[config.mk]
export PLATFORM = asap7
export DESIGN_NAME = multicycle_control
export DESIGN_NICKNAME = d
export VERILOG_FILES = /design/src/rtl/mc_pkg.sv /design/src/rtl/alu_decoder.sv /design/src/rtl/multicycle_control.sv
export SDC_FILE = /design/constraint.sdc
export NUM_CORES = 1
export LEC_CHECK = 0
export ABC_AREA = 1
export BUFFER_PORTS_ARGS = -buffer_cell BUFx2_ASAP7_75t_R
export CAP_MARGIN = 20
export CORE_ASPECT_RATIO = 1.1
export CORE_UTILIZATION = 40
export CORNER = TC
export DETAILED_ROUTE_END_ITERATION = 6
export GPL_ROUTABILITY_DRIVEN = 0
export PLACE_DENSITY = 0.63
export SETUP_SLACK_MARGIN = 50.0
export SLEW_MARGIN = 20
export SYNTH_ARGS = -nofsm -noshare
export SYNTH_HDL_FRONTEND = slang
export SYNTH_SLANG_ARGS = --single-unit
export TNS_END_PERCENT = 1
[constraint.sdc]
# times in ps, capacitances in fF
create_clock -name clk -period 355 [get_ports clk]
set_input_delay 17.75 -clock clk [delete_from_list [all_inputs] [get_ports clk]]
set_output_delay 17.75 -clock clk [all_outputs]
set_load 2 [all_outputs]
[src/rtl/mc_pkg.sv]
// mc_pkg: shared encodings for the multicycle RISC-V control unit.
// Holds opcode and funct3 constants plus the FSM state, ALU operation,
// immediate-type and datapath mux-select enumerations.
package mc_pkg;
    localparam logic [6:0] OP_LOAD   = 7'b0000011;
    localparam logic [6:0] OP_STORE  = 7'b0100011;
    localparam logic [6:0] OP_R      = 7'b0110011;
    localparam logic [6:0] OP_I      = 7'b0010011;
    localparam logic [6:0] OP_BRANCH = 7'b1100011;
    localparam logic [6:0] OP_JAL    = 7'b1101111;
    localparam logic [6:0] OP_JALR   = 7'b1100111;
    localparam logic [6:0] OP_LUI    = 7'b0110111;
    localparam logic [6:0] OP_AUIPC  = 7'b0010111;

    localparam logic [2:0] F3_ADD  = 3'b000;
    localparam logic [2:0] F3_SLL  = 3'b001;
    localparam logic [2:0] F3_SLT  = 3'b010;
    localparam logic [2:0] F3_SLTU = 3'b011;
    localparam logic [2:0] F3_XOR  = 3'b100;
    localparam logic [2:0] F3_SR   = 3'b101;
    localparam logic [2:0] F3_OR   = 3'b110;
    localparam logic [2:0] F3_AND  = 3'b111;

    typedef enum logic [3:0] {
        S_RESET, S_FETCH, S_DECODE, S_MEMADR, S_MEMREAD, S_MEMWB, S_MEMWRITE,
        S_EXEC_R, S_EXEC_I, S_ALUWB, S_BRANCH, S_JAL, S_JALR, S_LUI, S_TRAP
    } state_t;

    typedef enum logic [3:0] {
        ALU_ADD, ALU_SUB, ALU_AND, ALU_OR, ALU_XOR,
        ALU_SLT, ALU_SLTU, ALU_SLL, ALU_SRL, ALU_SRA
    } alu_op_t;

    typedef enum logic [2:0] {IMM_I, IMM_S, IMM_B, IMM_J, IMM_U} imm_t;
    typedef enum logic [1:0] {A_PC, A_OLDPC, A_RD1, A_ZERO} src_a_t;
    typedef enum logic [1:0] {B_RD2, B_IMM, B_FOUR} src_b_t;
    typedef enum logic [1:0] {R_ALU, R_MEM, R_ALUOUT} res_t;
endpackage

[src/rtl/alu_decoder.sv]
// alu_decoder: combinational funct3/func7_bit5/opcode -> ALU operation.
// Ports: opcode, funct3, func7_bit5 in; alu_control (ALUCTRL_W bits) out.
module alu_decoder
    import mc_pkg::*;
#(
    parameter int ALUCTRL_W = 4
) (
    input  logic [6:0]           opcode,
    input  logic [2:0]           funct3,
    input  logic                 func7_bit5,
    output logic [ALUCTRL_W-1:0] alu_control
);
    alu_op_t op;

    always_comb begin
        op = ALU_ADD;
        case (funct3)
            F3_ADD:  op = (opcode == OP_R && func7_bit5) ? ALU_SUB : ALU_ADD;
            F3_SLL:  op = ALU_SLL;
            F3_SLT:  op = ALU_SLT;
            F3_SLTU: op = ALU_SLTU;
            F3_XOR:  op = ALU_XOR;
            F3_SR:   op = func7_bit5 ? ALU_SRA : ALU_SRL;
            F3_OR:   op = ALU_OR;
            F3_AND:  op = ALU_AND;
        endcase
    end

    assign alu_control = ALUCTRL_W'(op);
endmodule

[src/rtl/multicycle_control.sv]
// multicycle_control: FSM controller for a multicycle RISC-V datapath.
// Inputs: clk, reset (sync, active-high), opcode, funct3, func7_bit5,
//   zero/lt/ltu branch flags, mem_ready handshake.
// Outputs: pcwrite, adrsource, memwrite, irwrite, regwrite strobes,
//   imm_source, alu_source_a/b, alu_control, resultsource mux selects,
//   sticky illegal trap flag and state_o for debug.
// Optional feature macro BRANCH_EXT_EN adds blt/bge/bltu/bgeu; without it
// those branches trap in DECODE.
module multicycle_control
    import mc_pkg::*;
#(
    parameter int MEM_TIMEOUT = 15,
    parameter int ALUCTRL_W   = 4
) (
    input  logic                 clk,
    input  logic                 reset,
    input  logic [6:0]           opcode,
    input  logic [2:0]           funct3,
    input  logic                 func7_bit5,
    input  logic                 zero,
    input  logic                 lt,
    input  logic                 ltu,
    input  logic                 mem_ready,
    output logic                 pcwrite,
    output logic                 adrsource,
    output logic                 memwrite,
    output logic                 irwrite,
    output logic                 regwrite,
    output logic [2:0]           imm_source,
    output logic [1:0]           alu_source_a,
    output logic [1:0]           alu_source_b,
    output logic [ALUCTRL_W-1:0] alu_control,
    output logic [1:0]           resultsource,
    output logic                 illegal,
    output logic [3:0]           state_o
);
    state_t state, state_n;
    logic [7:0] cnt;
    logic illegal_q, taken, branch_ok, timeout, waiting, use_dec;
    logic pcw, adr, mw, irw, rw;
    imm_t imm;
    src_a_t sa;
    src_b_t sb;
    alu_op_t aop;
    res_t rs;
    logic [ALUCTRL_W-1:0] dec_ctrl;

    alu_decoder #(.ALUCTRL_W(ALUCTRL_W)) u_dec (
        .opcode(opcode), .funct3(funct3), .func7_bit5(func7_bit5), .alu_control(dec_ctrl)
    );

`ifdef BRANCH_EXT_EN
    // funct3[0] inverts the base condition (bne, bge, bgeu)
    assign taken = (funct3[2] ? (funct3[1] ? ltu : lt) : zero) ^ funct3[0];
    assign branch_ok = funct3[2:1] != 2'b01;
`else
    logic unused_cmp;
    assign unused_cmp = &{1'b0, lt, ltu};
    assign taken = zero ^ funct3[0];
    assign branch_ok = funct3[2:1] == 2'b00;
`endif

    // Counter holds the number of stall cycles already spent in this wait state.
    assign waiting = state == S_FETCH || state == S_MEMREAD || state == S_MEMWRITE;
    assign timeout = !mem_ready && cnt == 8'(MEM_TIMEOUT - 1);

    always_ff @(posedge clk) begin
        if (reset) begin
            state     <= S_RESET;
            cnt       <= '0;
            illegal_q <= 1'b0;
        end else begin
            state     <= state_n;
            cnt       <= (waiting && !mem_ready) ? cnt + 8'd1 : '0;
            illegal_q <= illegal_q | (state_n == S_TRAP);
        end
    end

    always_comb begin
        state_n = state;
        pcw = 1'b0; adr = 1'b0; mw = 1'b0; irw = 1'b0; rw = 1'b0;
        imm = IMM_I; sa = A_PC; sb = B_RD2; aop = ALU_ADD; use_dec = 1'b0; rs = R_ALU;
        case (state)
            S_RESET: state_n = S_FETCH;
            S_FETCH: begin
                sb = B_FOUR;
                irw = mem_ready;
                pcw = mem_ready;
                state_n = mem_ready ? S_DECODE : (timeout ? S_TRAP : S_FETCH);
            end
            S_DECODE: begin
                sa = A_OLDPC;
                sb = B_IMM;
                imm = (opcode == OP_JAL) ? IMM_J : IMM_B;
                case (opcode)
                    OP_LOAD, OP_STORE: state_n = S_MEMADR;
                    OP_R:              state_n = S_EXEC_R;
                    OP_I:              state_n = S_EXEC_I;
                    OP_BRANCH:         state_n = branch_ok ? S_BRANCH : S_TRAP;
                    OP_JAL:            state_n = S_JAL;
                    OP_JALR:           state_n = S_JALR;
                    OP_LUI, OP_AUIPC:  state_n = S_LUI;
                    default:           state_n = S_TRAP;
                endcase
            end
            S_MEMADR: begin
                sa = A_RD1;
                sb = B_IMM;
                imm = (opcode == OP_STORE) ? IMM_S : IMM_I;
                state_n = (opcode == OP_STORE) ? S_MEMWRITE : S_MEMREAD;
            end
            S_MEMREAD: begin
                rs = R_ALUOUT;
                adr = 1'b1;
                state_n = mem_ready ? S_MEMWB : (timeout ? S_TRAP : S_MEMREAD);
            end
            S_MEMWRITE: begin
                rs = R_ALUOUT;
                adr = 1'b1;
                mw = 1'b1;
                state_n = mem_ready ? S_FETCH : (timeout ? S_TRAP : S_MEMWRITE);
            end
            S_MEMWB: begin
                rs = R_MEM;
                rw = 1'b1;
                state_n = S_FETCH;
            end
            S_EXEC_R: begin
                sa = A_RD1;
                use_dec = 1'b1;
                state_n = S_ALUWB;
            end
            S_EXEC_I: begin
                sa = A_RD1;
                sb = B_IMM;
                use_dec = 1'b1;
                state_n = S_ALUWB;
            end
            S_ALUWB: begin
                rs = R_ALUOUT;
                rw = 1'b1;
                state_n = S_FETCH;
            end
            S_BRANCH: begin
                sa = A_RD1;
                aop = ALU_SUB;
                rs = R_ALUOUT;
                pcw = taken;
                state_n = S_FETCH;
            end
            S_JAL: begin
                sa = A_OLDPC;
                sb = B_FOUR;
                imm = IMM_J;
                rs = R_ALUOUT;
                pcw = 1'b1;
                rw = 1'b1;
                state_n = S_FETCH;
            end
            S_JALR: begin
                sa = A_RD1;
                sb = B_IMM;
                pcw = 1'b1;
                state_n = S_FETCH;
            end
            S_LUI: begin
                imm = IMM_U;
                sa = (opcode == OP_LUI) ? A_ZERO : A_OLDPC;
                sb = B_IMM;
                state_n = S_ALUWB;
            end
            S_TRAP: state_n = S_TRAP;
            default: state_n = S_RESET;
        endcase
    end

    // Every output is forced low while reset is asserted so an aborted access
    // cannot issue a write strobe in the reset cycle.
    assign pcwrite      = pcw & !reset;
    assign adrsource    = adr & !reset;
    assign memwrite     = mw & !reset;
    assign irwrite      = irw & !reset;
    assign regwrite     = rw & !reset;
    assign imm_source   = reset ? 3'b000 : imm;
    assign alu_source_a = reset ? 2'b00 : sa;
    assign alu_source_b = reset ? 2'b00 : sb;
    assign alu_control  = reset ? '0 : (use_dec ? dec_ctrl : ALUCTRL_W'(aop));
    assign resultsource = reset ? 2'b00 : rs;
    assign illegal      = illegal_q & !reset;
    assign state_o      = reset ? 4'd0 : state;
endmodule

==> results of run 1 <==
-- sequential cells by signal (all words and copies together), names as in the netlist --
name / flops
illegal_q: 1
state: 4
cnt: 8
-- cell usage in the layout, fill, tap and decap left out, drive strengths merged --
| cell type | count |
|---|---|
| AND2 | 10 |
| AND3 | 12 |
| AND4 | 1 |
| AO21 | 6 |
| AO22 | 1 |
| AO32 | 2 |
| AOI21 | 6 |
| AOI211 | 1 |
| BUF | 62 |
| DFFHQN | 13 |
| INV | 33 |
| NAND2 | 42 |
| NAND3 | 4 |
| NOR2 | 40 |
| NOR3 | 7 |
| OA21 | 6 |
| OA211 | 3 |
| OAI21 | 7 |
| OR2 | 2 |
| OR3 | 4 |
| OR4 | 1 |
| XNOR2 | 1 |
| XOR2 | 1 |
-- where the power goes --
part | internal (W) | switching (W) | total [W] | leakage (nW)
sequential | 0.0000514 | 0.00000566 | 0.0000571 | 3.07
combinational | 0.0000639 | 0.0000859 | 0.000150 | 25.0
clock | 0.0000114 | 0.0000137 | 0.0000252 | 0.273
total | 0.000127 | 0.000105 | 0.000232 | 28.4
-- cell type report --
type,count,share of cell area
inverter,33,0.0614
multi-input combinational,157,0.573
timing repair buffer,58,0.163
clock buffer,4,0.0102
tap,58,0.0589
sequential,13,0.134
-- worst max-delay path, cell delays in order, from the launching register on --
cell,delay [ps]
DFFHQNx2,83
NOR2x1,37
NAND2x2,27
NAND2x2,12
OR4x1,33
AO32x1,31
BUFx3,21
-- cells in the mapped netlist (2+ instances only) --
cell type  number  area [µm²]
NOR2x1         35        3.06
NAND2x1        32        2.80
INVx1          23        1.01
DFFHQNx1       13        3.79
AND3x1         12        1.05
NAND2x2        10        1.46
AND2x2          9       0.787
INVx2           7       0.408
NOR3x1          7        1.12
OAI21x1         7       0.816
AO21x1          6       0.525
AOI21x1         6       0.700
OA21x2          6       0.612
NOR2x2          5       0.729
BUFx12f         4        1.05
NAND3x1         4       0.642
OR3x1           4       0.350
OA211x2         3       0.350
AO32x1          2       0.233
OR2x2           2       0.175
-- layer usage --
layer	GRT usage	vias up	part of all wire
M1	-	771	-
M2	0.127	873	0.41
M3	0.120	68	0.49
M4	0.0197	20	0.058
M5	0.0134	0	0.039
M6	0	0	0
M7	0	-	0
-- stage by stage --
| stage | std cells | cell area [µm²] | hold WS (ps) | utilization |
|---|---|---|---|---|
| after floorplan | 210 | 23.3 | 42.1 | - |
| final | 323 | 28.7 | 6.42 | 0.507 |
| after CTS | 317 | 28.1 | 5.95 | 0.496 |
| after global placement | 299 | 26.4 | 56.9 | 0.466 |
| after global routing | 323 | 28.7 | 7.58 | 0.507 |
| after detailed placement | 299 | 26.4 | 56.3 | 0.466 |
-- timing repair --
| action | in CTS | in global routing |
|---|---|---|
| setup buffers | 14 | 6 |
| hold buffers | 0 | 0 |
| hold endpoints to repair | 0 | 0 |
| gates resized for setup | 6 | 1 |
| pin swaps | 4 | 1 |
| setup endpoints to repair | 8 | 4 |
-- logic make-up (layout without fill, tap and decap cells) --
family | after synthesis | count (layout)
compound gates | 32 | 32
xor+xnor | 2 | 2
buf+inv | 40 | 95
flops | 13 | 13
simple gates | 123 | 123
-- path summary, 6_finish.rpt --
check                                          start              endpoint  slack (ps)  depth (start not counted)
worst max register to register   state[0]$_SDFF_PP0_  illegal_q$_SDFF_PP0_          80                         12
worst max-delay path             state[3]$_SDFF_PP0_       alu_source_a[1]          51                          6
worst min-delay path                           reset   state[0]$_SDFF_PP0_           6                          2
worst min register to register  illegal_q$_SDFF_PP0_  illegal_q$_SDFF_PP0_          65                          3
==> flow_summary.json, run 1 <==
{
  "drtIter0Drc": 12,
  "routed_wl_um": 413,
  "synth-simple-area-share": 0.538,
  "firstDrtPassIters": 3,
  "ys_types": 33,
  "synth_xor_area_frac": 0.0138,
  "root_buffer": "BUFx2",
  "seq_area_frac_synth": 0.163,
  "route.vias.total": 1732,
  "synthFlopType": "DFFHQNx1",
  "clkTransAtPathRegs_ps": 23,
  "fill_cells": 361,
  "postRouteAntennaNets": 0,
  "rows": 29,
  "skew_ps": 2.82,
  "tightest_slew_ps": 108,
  "post_drt_wl_per_cell_um": 1.28,
  "fp.dieH_um": 10.0,
  "core_um2": 56.7,
  "diodes": 0,
  "wl_m4_um": 24,
  "grt_overflow": 0,
  "route.m3.wl_um": 201,
  "drv_slew": 0,
  "grt_start_max_net_pins": 17,
  "syn2layout_area_growth_pct": 23.4,
  "fin_setup_tns_ps": 0,
  "insertion_delay_ps": 41,
  "period_share": 0.856,
  "fmax_mhz": 3290,
  "synth_compound_area_frac": 0.152,
  "regArea_um2": 3.85,
  "fin_crit_ps": 304,
  "critical_path_class": "reg2out",
  "maxSlewHeadroom": 0.661,
  "ir_worst_vdd_mv": 1.79,
  "end_kind": "primary output",
  "syn_inst": 210,
  "cp_data_required_time_ps": 337,
  "synth_comb_area_leader": "simple AND/OR/NAND/NOR gates",
  "worst_setup_path_start_kind": "flop",
  "fin_total_pwr_w": 0.000232,
  "ios": 40,
  "fp.dieArea_um2": 92.7,
  "setup_viol": 0,
  "leakagePower_nw": 28.4,
  "ys_ff_latch": 13,
  "grt_pass1_wl_um": 718,
  "dp_hpwl_um": 346,
  "hp-class": "in2reg",
  "cts_max_path_buffers": 2,
  "status": "finished clean",
  "synth_adder_area_share": 0,
  "start_util": 0.411,
  "rsz0062_at_grt": "true",
  "final_net_count": 283,
  "synth.avg_cell_area_um2": 0.111,
  "drive_above_1_share": 0.434,
  "finalHoldViolCount": 0,
  "cts_htree_levels": 1,
  "pre_cts_slack_ps": 60.2,
  "crit_arrival_ps": 286,
  "cts_sinks": 13,
  "grt_pass1_vias": 1719,
  "syn_nets": 227,
  "wl_m2_um": 171,
  "p_per_area_nw_per_um2": 8080,
  "numCtsBuffers": 3,
  "syn_area_um2": 23.3,
  "fin_ws_ps": 51.3,
  "crit_fanout": 6,
  "via_per_inst": 5.36,
  "cts_tree": "done",
  "multi_input_area_um2": 16.4,
  "cap_violations": 0,
  "synthArstFlopShare": 0,
  "die_w_um": 9.27,
  "port_buffers": 37,
  "drc": 0,
  "synth_warnings": 1,
  "grtUsageTotal": 0.0583
}
Note: power is estimated with default switching activity, not from simulation.
==> run 2, diff against run 1 <==
==> constraint.sdc (replaced) <==
# times in ps, capacitances in fF
create_clock -name clk -period 383 [get_ports clk]
set_input_delay 0 -clock clk [delete_from_list [all_inputs] [get_ports clk]]
set_output_delay 0 -clock clk [all_outputs]
set_load 2 [all_outputs]
==> run 2 against run 1 <==
Against the previous run: sequential cell count is the same; register-to-register slack gained 24 ps; sequential share of layout area rose by 0.89 points; sequential power is 8.2% higher; worst setup slack gained 10 ps; first-iteration DRC count decreased by 25%; cell count shrank 6.2%; combinational power is 31% lower; routed wire length down 2.9%; utilization fell by 3.5 points; worst hold slack got worse by 1.3 ps; clock power fell by 6%.
==> flow_summary.json, run 2 (same netlist as run 1, synthesis figures left out) <==
{
  "fp.dieH_um": 10.0,
  "layout_commonest_cell": "BUFx2",
  "postPlaceCellArea_um2": 26.3,
  "clkTransAtPathRegs_ps": 24,
  "regArea_um2": 3.82,
  "fill_cells": 320,
  "fp.dieArea_um2": 92.7,
  "end_kind": "primary output",
  "cts_htree_levels": 1,
  "fin_crit_ps": 321,
  "largest_register_ffs": 8,
  "tightest_slew_ps": 114,
  "route.vias.total": 1672,
  "setup_viol": 0,
  "holdPathStages": 4,
  "firstDrtPassIters": 2,
  "grt_pass1_vias": 1656,
  "regMostFlops": "cnt",
  "drive_above_1_share": 0.376,
  "die_w_um": 9.27,
  "pre_cts_slack_ps": 84.7,
  "grt_pass1_wl_um": 686,
  "status": "finished clean",
  "crit_arrival_ps": 321,
  "multi_input_area_um2": 16.4,
  "dp_hpwl_um": 344,
  "via_per_inst": 5.52,
  "reg_top3": "cnt (8), state (4), illegal_q (1)",
  "final_cell_mix": "BUFx2, NOR2x1, NAND2x1",
  "critical_path_class": "reg2out",
  "ir_worst_vdd_mv": 1.94,
  "fin_setup_tns_ps": 0,
  "diodes": 0,
  "numCtsBuffers": 3,
  "period_share": 0.839,
  "final_net_count": 263,
  "drv_slew": 0,
  "postCtsSetupRepairBufs": 0,
  "cp_data_required_time_ps": 383,
  "finalHoldViolCount": 0,
  "drtIter0Drc": 9,
  "root_buffer": "BUFx2",
  "drc": 0,
  "start_util": 0.411,
  "port_buffers": 37,
  "stdcell_area_um2": 26.7,
  "worst_setup_path_start_kind": "flop",
  "cts_sinks": 13,
  "crit_fanout": 7,
  "maxSlewHeadroom": 0.645,
  "grtUsageTotal": 0.0558,
  "grt_overflow": 0,
  "ios": 40,
  "rows": 29,
  "cts_max_path_buffers": 2,
  "fmax_mhz": 3110,
  "fin_ws_ps": 61.6,
  "insertion_delay_ps": 42,
  "post_drt_wl_per_cell_um": 1.32,
  "cap_violations": 0,
  "skew_ps": 2.58,
  "whs_ps": 5.15,
  "routed_wl_um": 401,
  "grt_start_max_net_pins": 17,
  "cts_tree": "done",
  "ff2ff_path_depth": 9,
  "leakagePower_nw": 24.3,
  "postRouteAntennaNets": 0,
  "core_um2": 56.7,
  "syn2layout_area_growth_pct": 14.8,
  "fin_total_pwr_w": 0.000189,
  "rsz0062_at_grt": "true",
  "p_per_area_nw_per_um2": 7080,
  "hp-class": "in2reg"
}
run 2: cell types whose count changed in the layout (fill, tap and decap cells not counted):
cell and delta:
BUFx3 -21, BUFx2 +3, BUFx6f -2, DFFHQNx1 +2, DFFHQNx2 -2, NOR2x1 +1, NOR2x2 -1
run 2: worst max-delay path: stages, from the launching register on:
cell and delay (ps):
DFFHQNx1 98, NAND2x2 46, INVx2 17, NAND2x2 18
NAND2x2 12, OR4x1 33, AO32x1 31, BUFx2 23
run 2: report_power, final:
group          switching (W)  leakage [nW]   total, W  internal (W)
sequential         0.0000147          2.97  0.0000618     0.0000471
clock              0.0000132         0.273  0.0000238     0.0000106
combinational      0.0000637          21.1   0.000104     0.0000398
total              0.0000916          24.3   0.000189     0.0000975
run 2: final timing paths:
path	from	endpoint	slack, ps
setup / recovery	state[0]$_SDFF_PP0_	alu_source_a[1]	62
hold / removal	mem_ready	state[0]$_SDFF_PP0_	5
setup reg to reg	state[0]$_SDFF_PP0_	illegal_q$_SDFF_PP0_	104
hold reg to reg	illegal_q$_SDFF_PP0_	illegal_q$_SDFF_PP0_	65
run 2: layout make-up:
class,count,share of cell area
clock buffers,4,0.0109
inverters,33,0.0660
multi-input cells,157,0.613
well taps,58,0.0633
flip-flops and latches,13,0.143
repair buffers,38,0.104
run 2: routing by layer:
metal	global-route usage	share of wire	wire, µm	up-vias
M7	0	0	0	-
M6	0	0	0	0
M5	0.0144	0.040	16	0
M4	0.0189	0.062	25	22
M3	0.110	0.47	187	69
M2	0.126	0.43	172	850
M1	-	-	-	731
run 2: what timing repair did:
action                                 CTS  global route
pin swaps                                0             0
gates resized for setup                  1             1
endpoints found under the hold margin    1             0
hold buffers                             1             0
setup endpoints to repair                1             3
run 2: metrics by stage:
step | std cells | util
floorplan | 210 | -
global placement | 298 | 0.465
detailed placement | 298 | 0.465
CTS | 303 | 0.471
global route | 303 | 0.472
finish | 303 | 0.472
==> run 3, diff against run 2 <==
==> constraint.sdc (replaced) <==
# times in ps, capacitances in fF
create_clock -name clk -period 320 [get_ports clk]
set_input_delay 0 -clock clk [delete_from_list [all_inputs] [get_ports clk]]
set_output_delay 0 -clock clk [all_outputs]
set_load 2 [all_outputs]
==> run 3 against run 2 <==
Against the previous run: register-to-register slack got worse by 47 ps; clock power is 17% higher; die area unchanged; worst hold slack better by 0.73 ps; utilization increased by 3.4 points; non-clock buffer count increased by 17; routed wire length increased by 4.2%; sequential share of layout area shrank 0.96 points; highest routed layer unchanged.
==> flow_summary.json, run 3 (same netlist as run 1, synthesis figures left out) <==
{
  "route.vias.total": 1738,
  "diodes": 0,
  "layout_commonest_cell": "BUFx2",
  "instances_no_fill": 320,
  "insertion_delay_ps": 41,
  "grt_start_max_net_pins": 11,
  "grt_pass1_wl_um": 725,
  "worst_setup_path_start_kind": "flop",
  "setup_viol": 0,
  "cts_max_path_buffers": 2,
  "grt_pass1_vias": 1731,
  "leakagePower_nw": 28.4,
  "pre_cts_slack_ps": 44.0,
  "fin_crit_ps": 280,
  "reg2reg_to": "illegal_q$_SDFF_PP0_",
  "stdcell_area_um2": 28.6,
  "numCtsBuffers": 3,
  "fin_setup_tns_ps": 0,
  "die_w_um": 9.27,
  "port_buffers": 37,
  "firstDrtPassIters": 2,
  "cts_htree_levels": 1,
  "maxSlewHeadroom": 0.792,
  "hp-class": "in2reg",
  "largest_register_ffs": 8,
  "route.m3.wl_um": 205,
  "rsz0062_at_grt": "true",
  "cts_tree": "done",
  "status": "finished clean",
  "ios": 40,
  "postRouteAntennaNets": 0,
  "cp_data_required_time_ps": 320,
  "power_frac_clock": 0.111,
  "cap_violations": 0,
  "postPlaceCellArea_um2": 26.7,
  "via_per_inst": 5.43,
  "finalHoldViolCount": 0,
  "start_util": 0.411,
  "tightest_slew_ps": 66.6,
  "seqPwrFrac": 0.241,
  "drv_slew": 0,
  "r2r_setup_slack_ps": 57,
  "ff2ff_path_depth": 10,
  "p_int_w": 0.000135,
  "r2r_start": "state[1]$_SDFF_PP0_",
  "cts_sinks": 13,
  "period_share": 0.875,
  "crit_arrival_ps": 280,
  "ir_worst_vdd_mv": 2.41,
  "utilization": 0.506,
  "p_switching_w": 0.000116,
  "grt_overflow": 0,
  "fp.dieArea_um2": 92.7,
  "critical_path_class": "reg2out",
  "rows": 29,
  "wl_m4_um": 24,
  "syn2layout_area_growth_pct": 23.1,
  "netSwitchingFraction": 0.461,
  "crit_fanout": 4,
  "grtUsageTotal": 0.0589,
  "dp_cells": 302,
  "dp_hpwl_um": 352,
  "wl_m2_um": 176,
  "drc": 0,
  "drive_above_1_share": 0.424,
  "final_net_count": 280,
  "final_cell_mix": "BUFx2, NOR2x1, NAND2x1",
  "skew_ps": 2.61,
  "fp.dieH_um": 10.0,
  "drtIter0Drc": 3,
  "holdPathStages": 4,
  "fin_ws_ps": 40.0,
  "top_layer": "M5",
  "min_to": "state[0]$_SDFF_PP0_",
  "p_per_area_nw_per_um2": 8770,
  "end_kind": "primary output",
  "core_um2": 56.7,
  "post_drt_wl_per_cell_um": 1.31,
  "regMostFlops": "cnt",
  "clkTransAtPathRegs_ps": 23,
  "root_buffer": "BUFx2",
  "min_from": "mem_ready",
  "reg_top3": "cnt (8), state (4), illegal_q (1)",
  "combPwrFrac": 0.648,
  "routed_wl_um": 418,
  "fmax_mhz": 3570
}
-- run 3: metal layers --
layer	track usage	vias to the layer above
M1	-	765
M2	0.130	885
M3	0.123	66
M4	0.0189	22
M5	0.0102	0
M6	0	0
M7	0	-
-- run 3: layout make-up --
type                            instances  area (µm²)
Timing Repair Buffer                   55        4.58
Sequential cell                        13        3.82
Tap cell                               58        1.69
Fill cell                             356        28.0
Inverter                               33        1.76
Multi-Input combinational cell        157        16.5
Clock buffer                            4       0.292
-- run 3: per-stage QoR --
stage                     total power [W]  hold slack, ps
after floorplan                  0.000197            17.2
after global placement           0.000204            39.7
after detailed placement         0.000204            38.9
after CTS                        0.000252            6.56
after global routing             0.000261            8.06
final                            0.000251            5.88
-- run 3: how the worst max path moves through the flow --
stage	from	endpoint	slack, ps	cells past startpoint
after CTS	state[1]$_SDFF_PP0_	alu_source_a[1]	40	7
after detailed placement	state[3]$_SDFF_PP0_	illegal_q$_SDFF_PP0_	44	8
after floorplan	cnt[0]$_SDFF_PP0_	cnt[7]$_SDFF_PP0_	83	7
final	state[1]$_SDFF_PP0_	alu_source_a[1]	40	7
after global routing	state[1]$_SDFF_PP0_	alu_control[0]	29	8
after global placement	state[3]$_SDFF_PP0_	illegal_q$_SDFF_PP0_	46	8
-- run 3: power by group through the flow --
| stage | Sequential (W) | Clock [W] | Combinational, W |
|---|---|---|---|
| 2_1_floorplan | 0.0000622 | 0 | 0.000135 |
| 3_3_place_gp | 0.0000648 | 0 | 0.000139 |
| 3_5_place_dp | 0.0000649 | 0 | 0.000139 |
| 4_1_cts | 0.0000605 | 0.0000283 | 0.000164 |
| 5_1_grt | 0.0000608 | 0.0000299 | 0.000170 |
| 6_report | 0.0000605 | 0.0000278 | 0.000163 |
-- run 3: worst max-delay path, cell delays in order (launching register included) --
cell and delay, ps:
DFFHQNx2 80, NAND2x2 30, INVx2 15, NAND2x2 18, NAND2x2 11, OR4x1 33
AO32x1 31, BUFx3 20
-- run 3: timing repair --
item,4_1_cts,5_1_grt
pin swaps,9,3
hold buffers,1,0
setup endpoints to repair,11,8
gates resized for setup,11,0
setup buffers,13,0
cloned,0,0
hold endpoints to repair,1,0
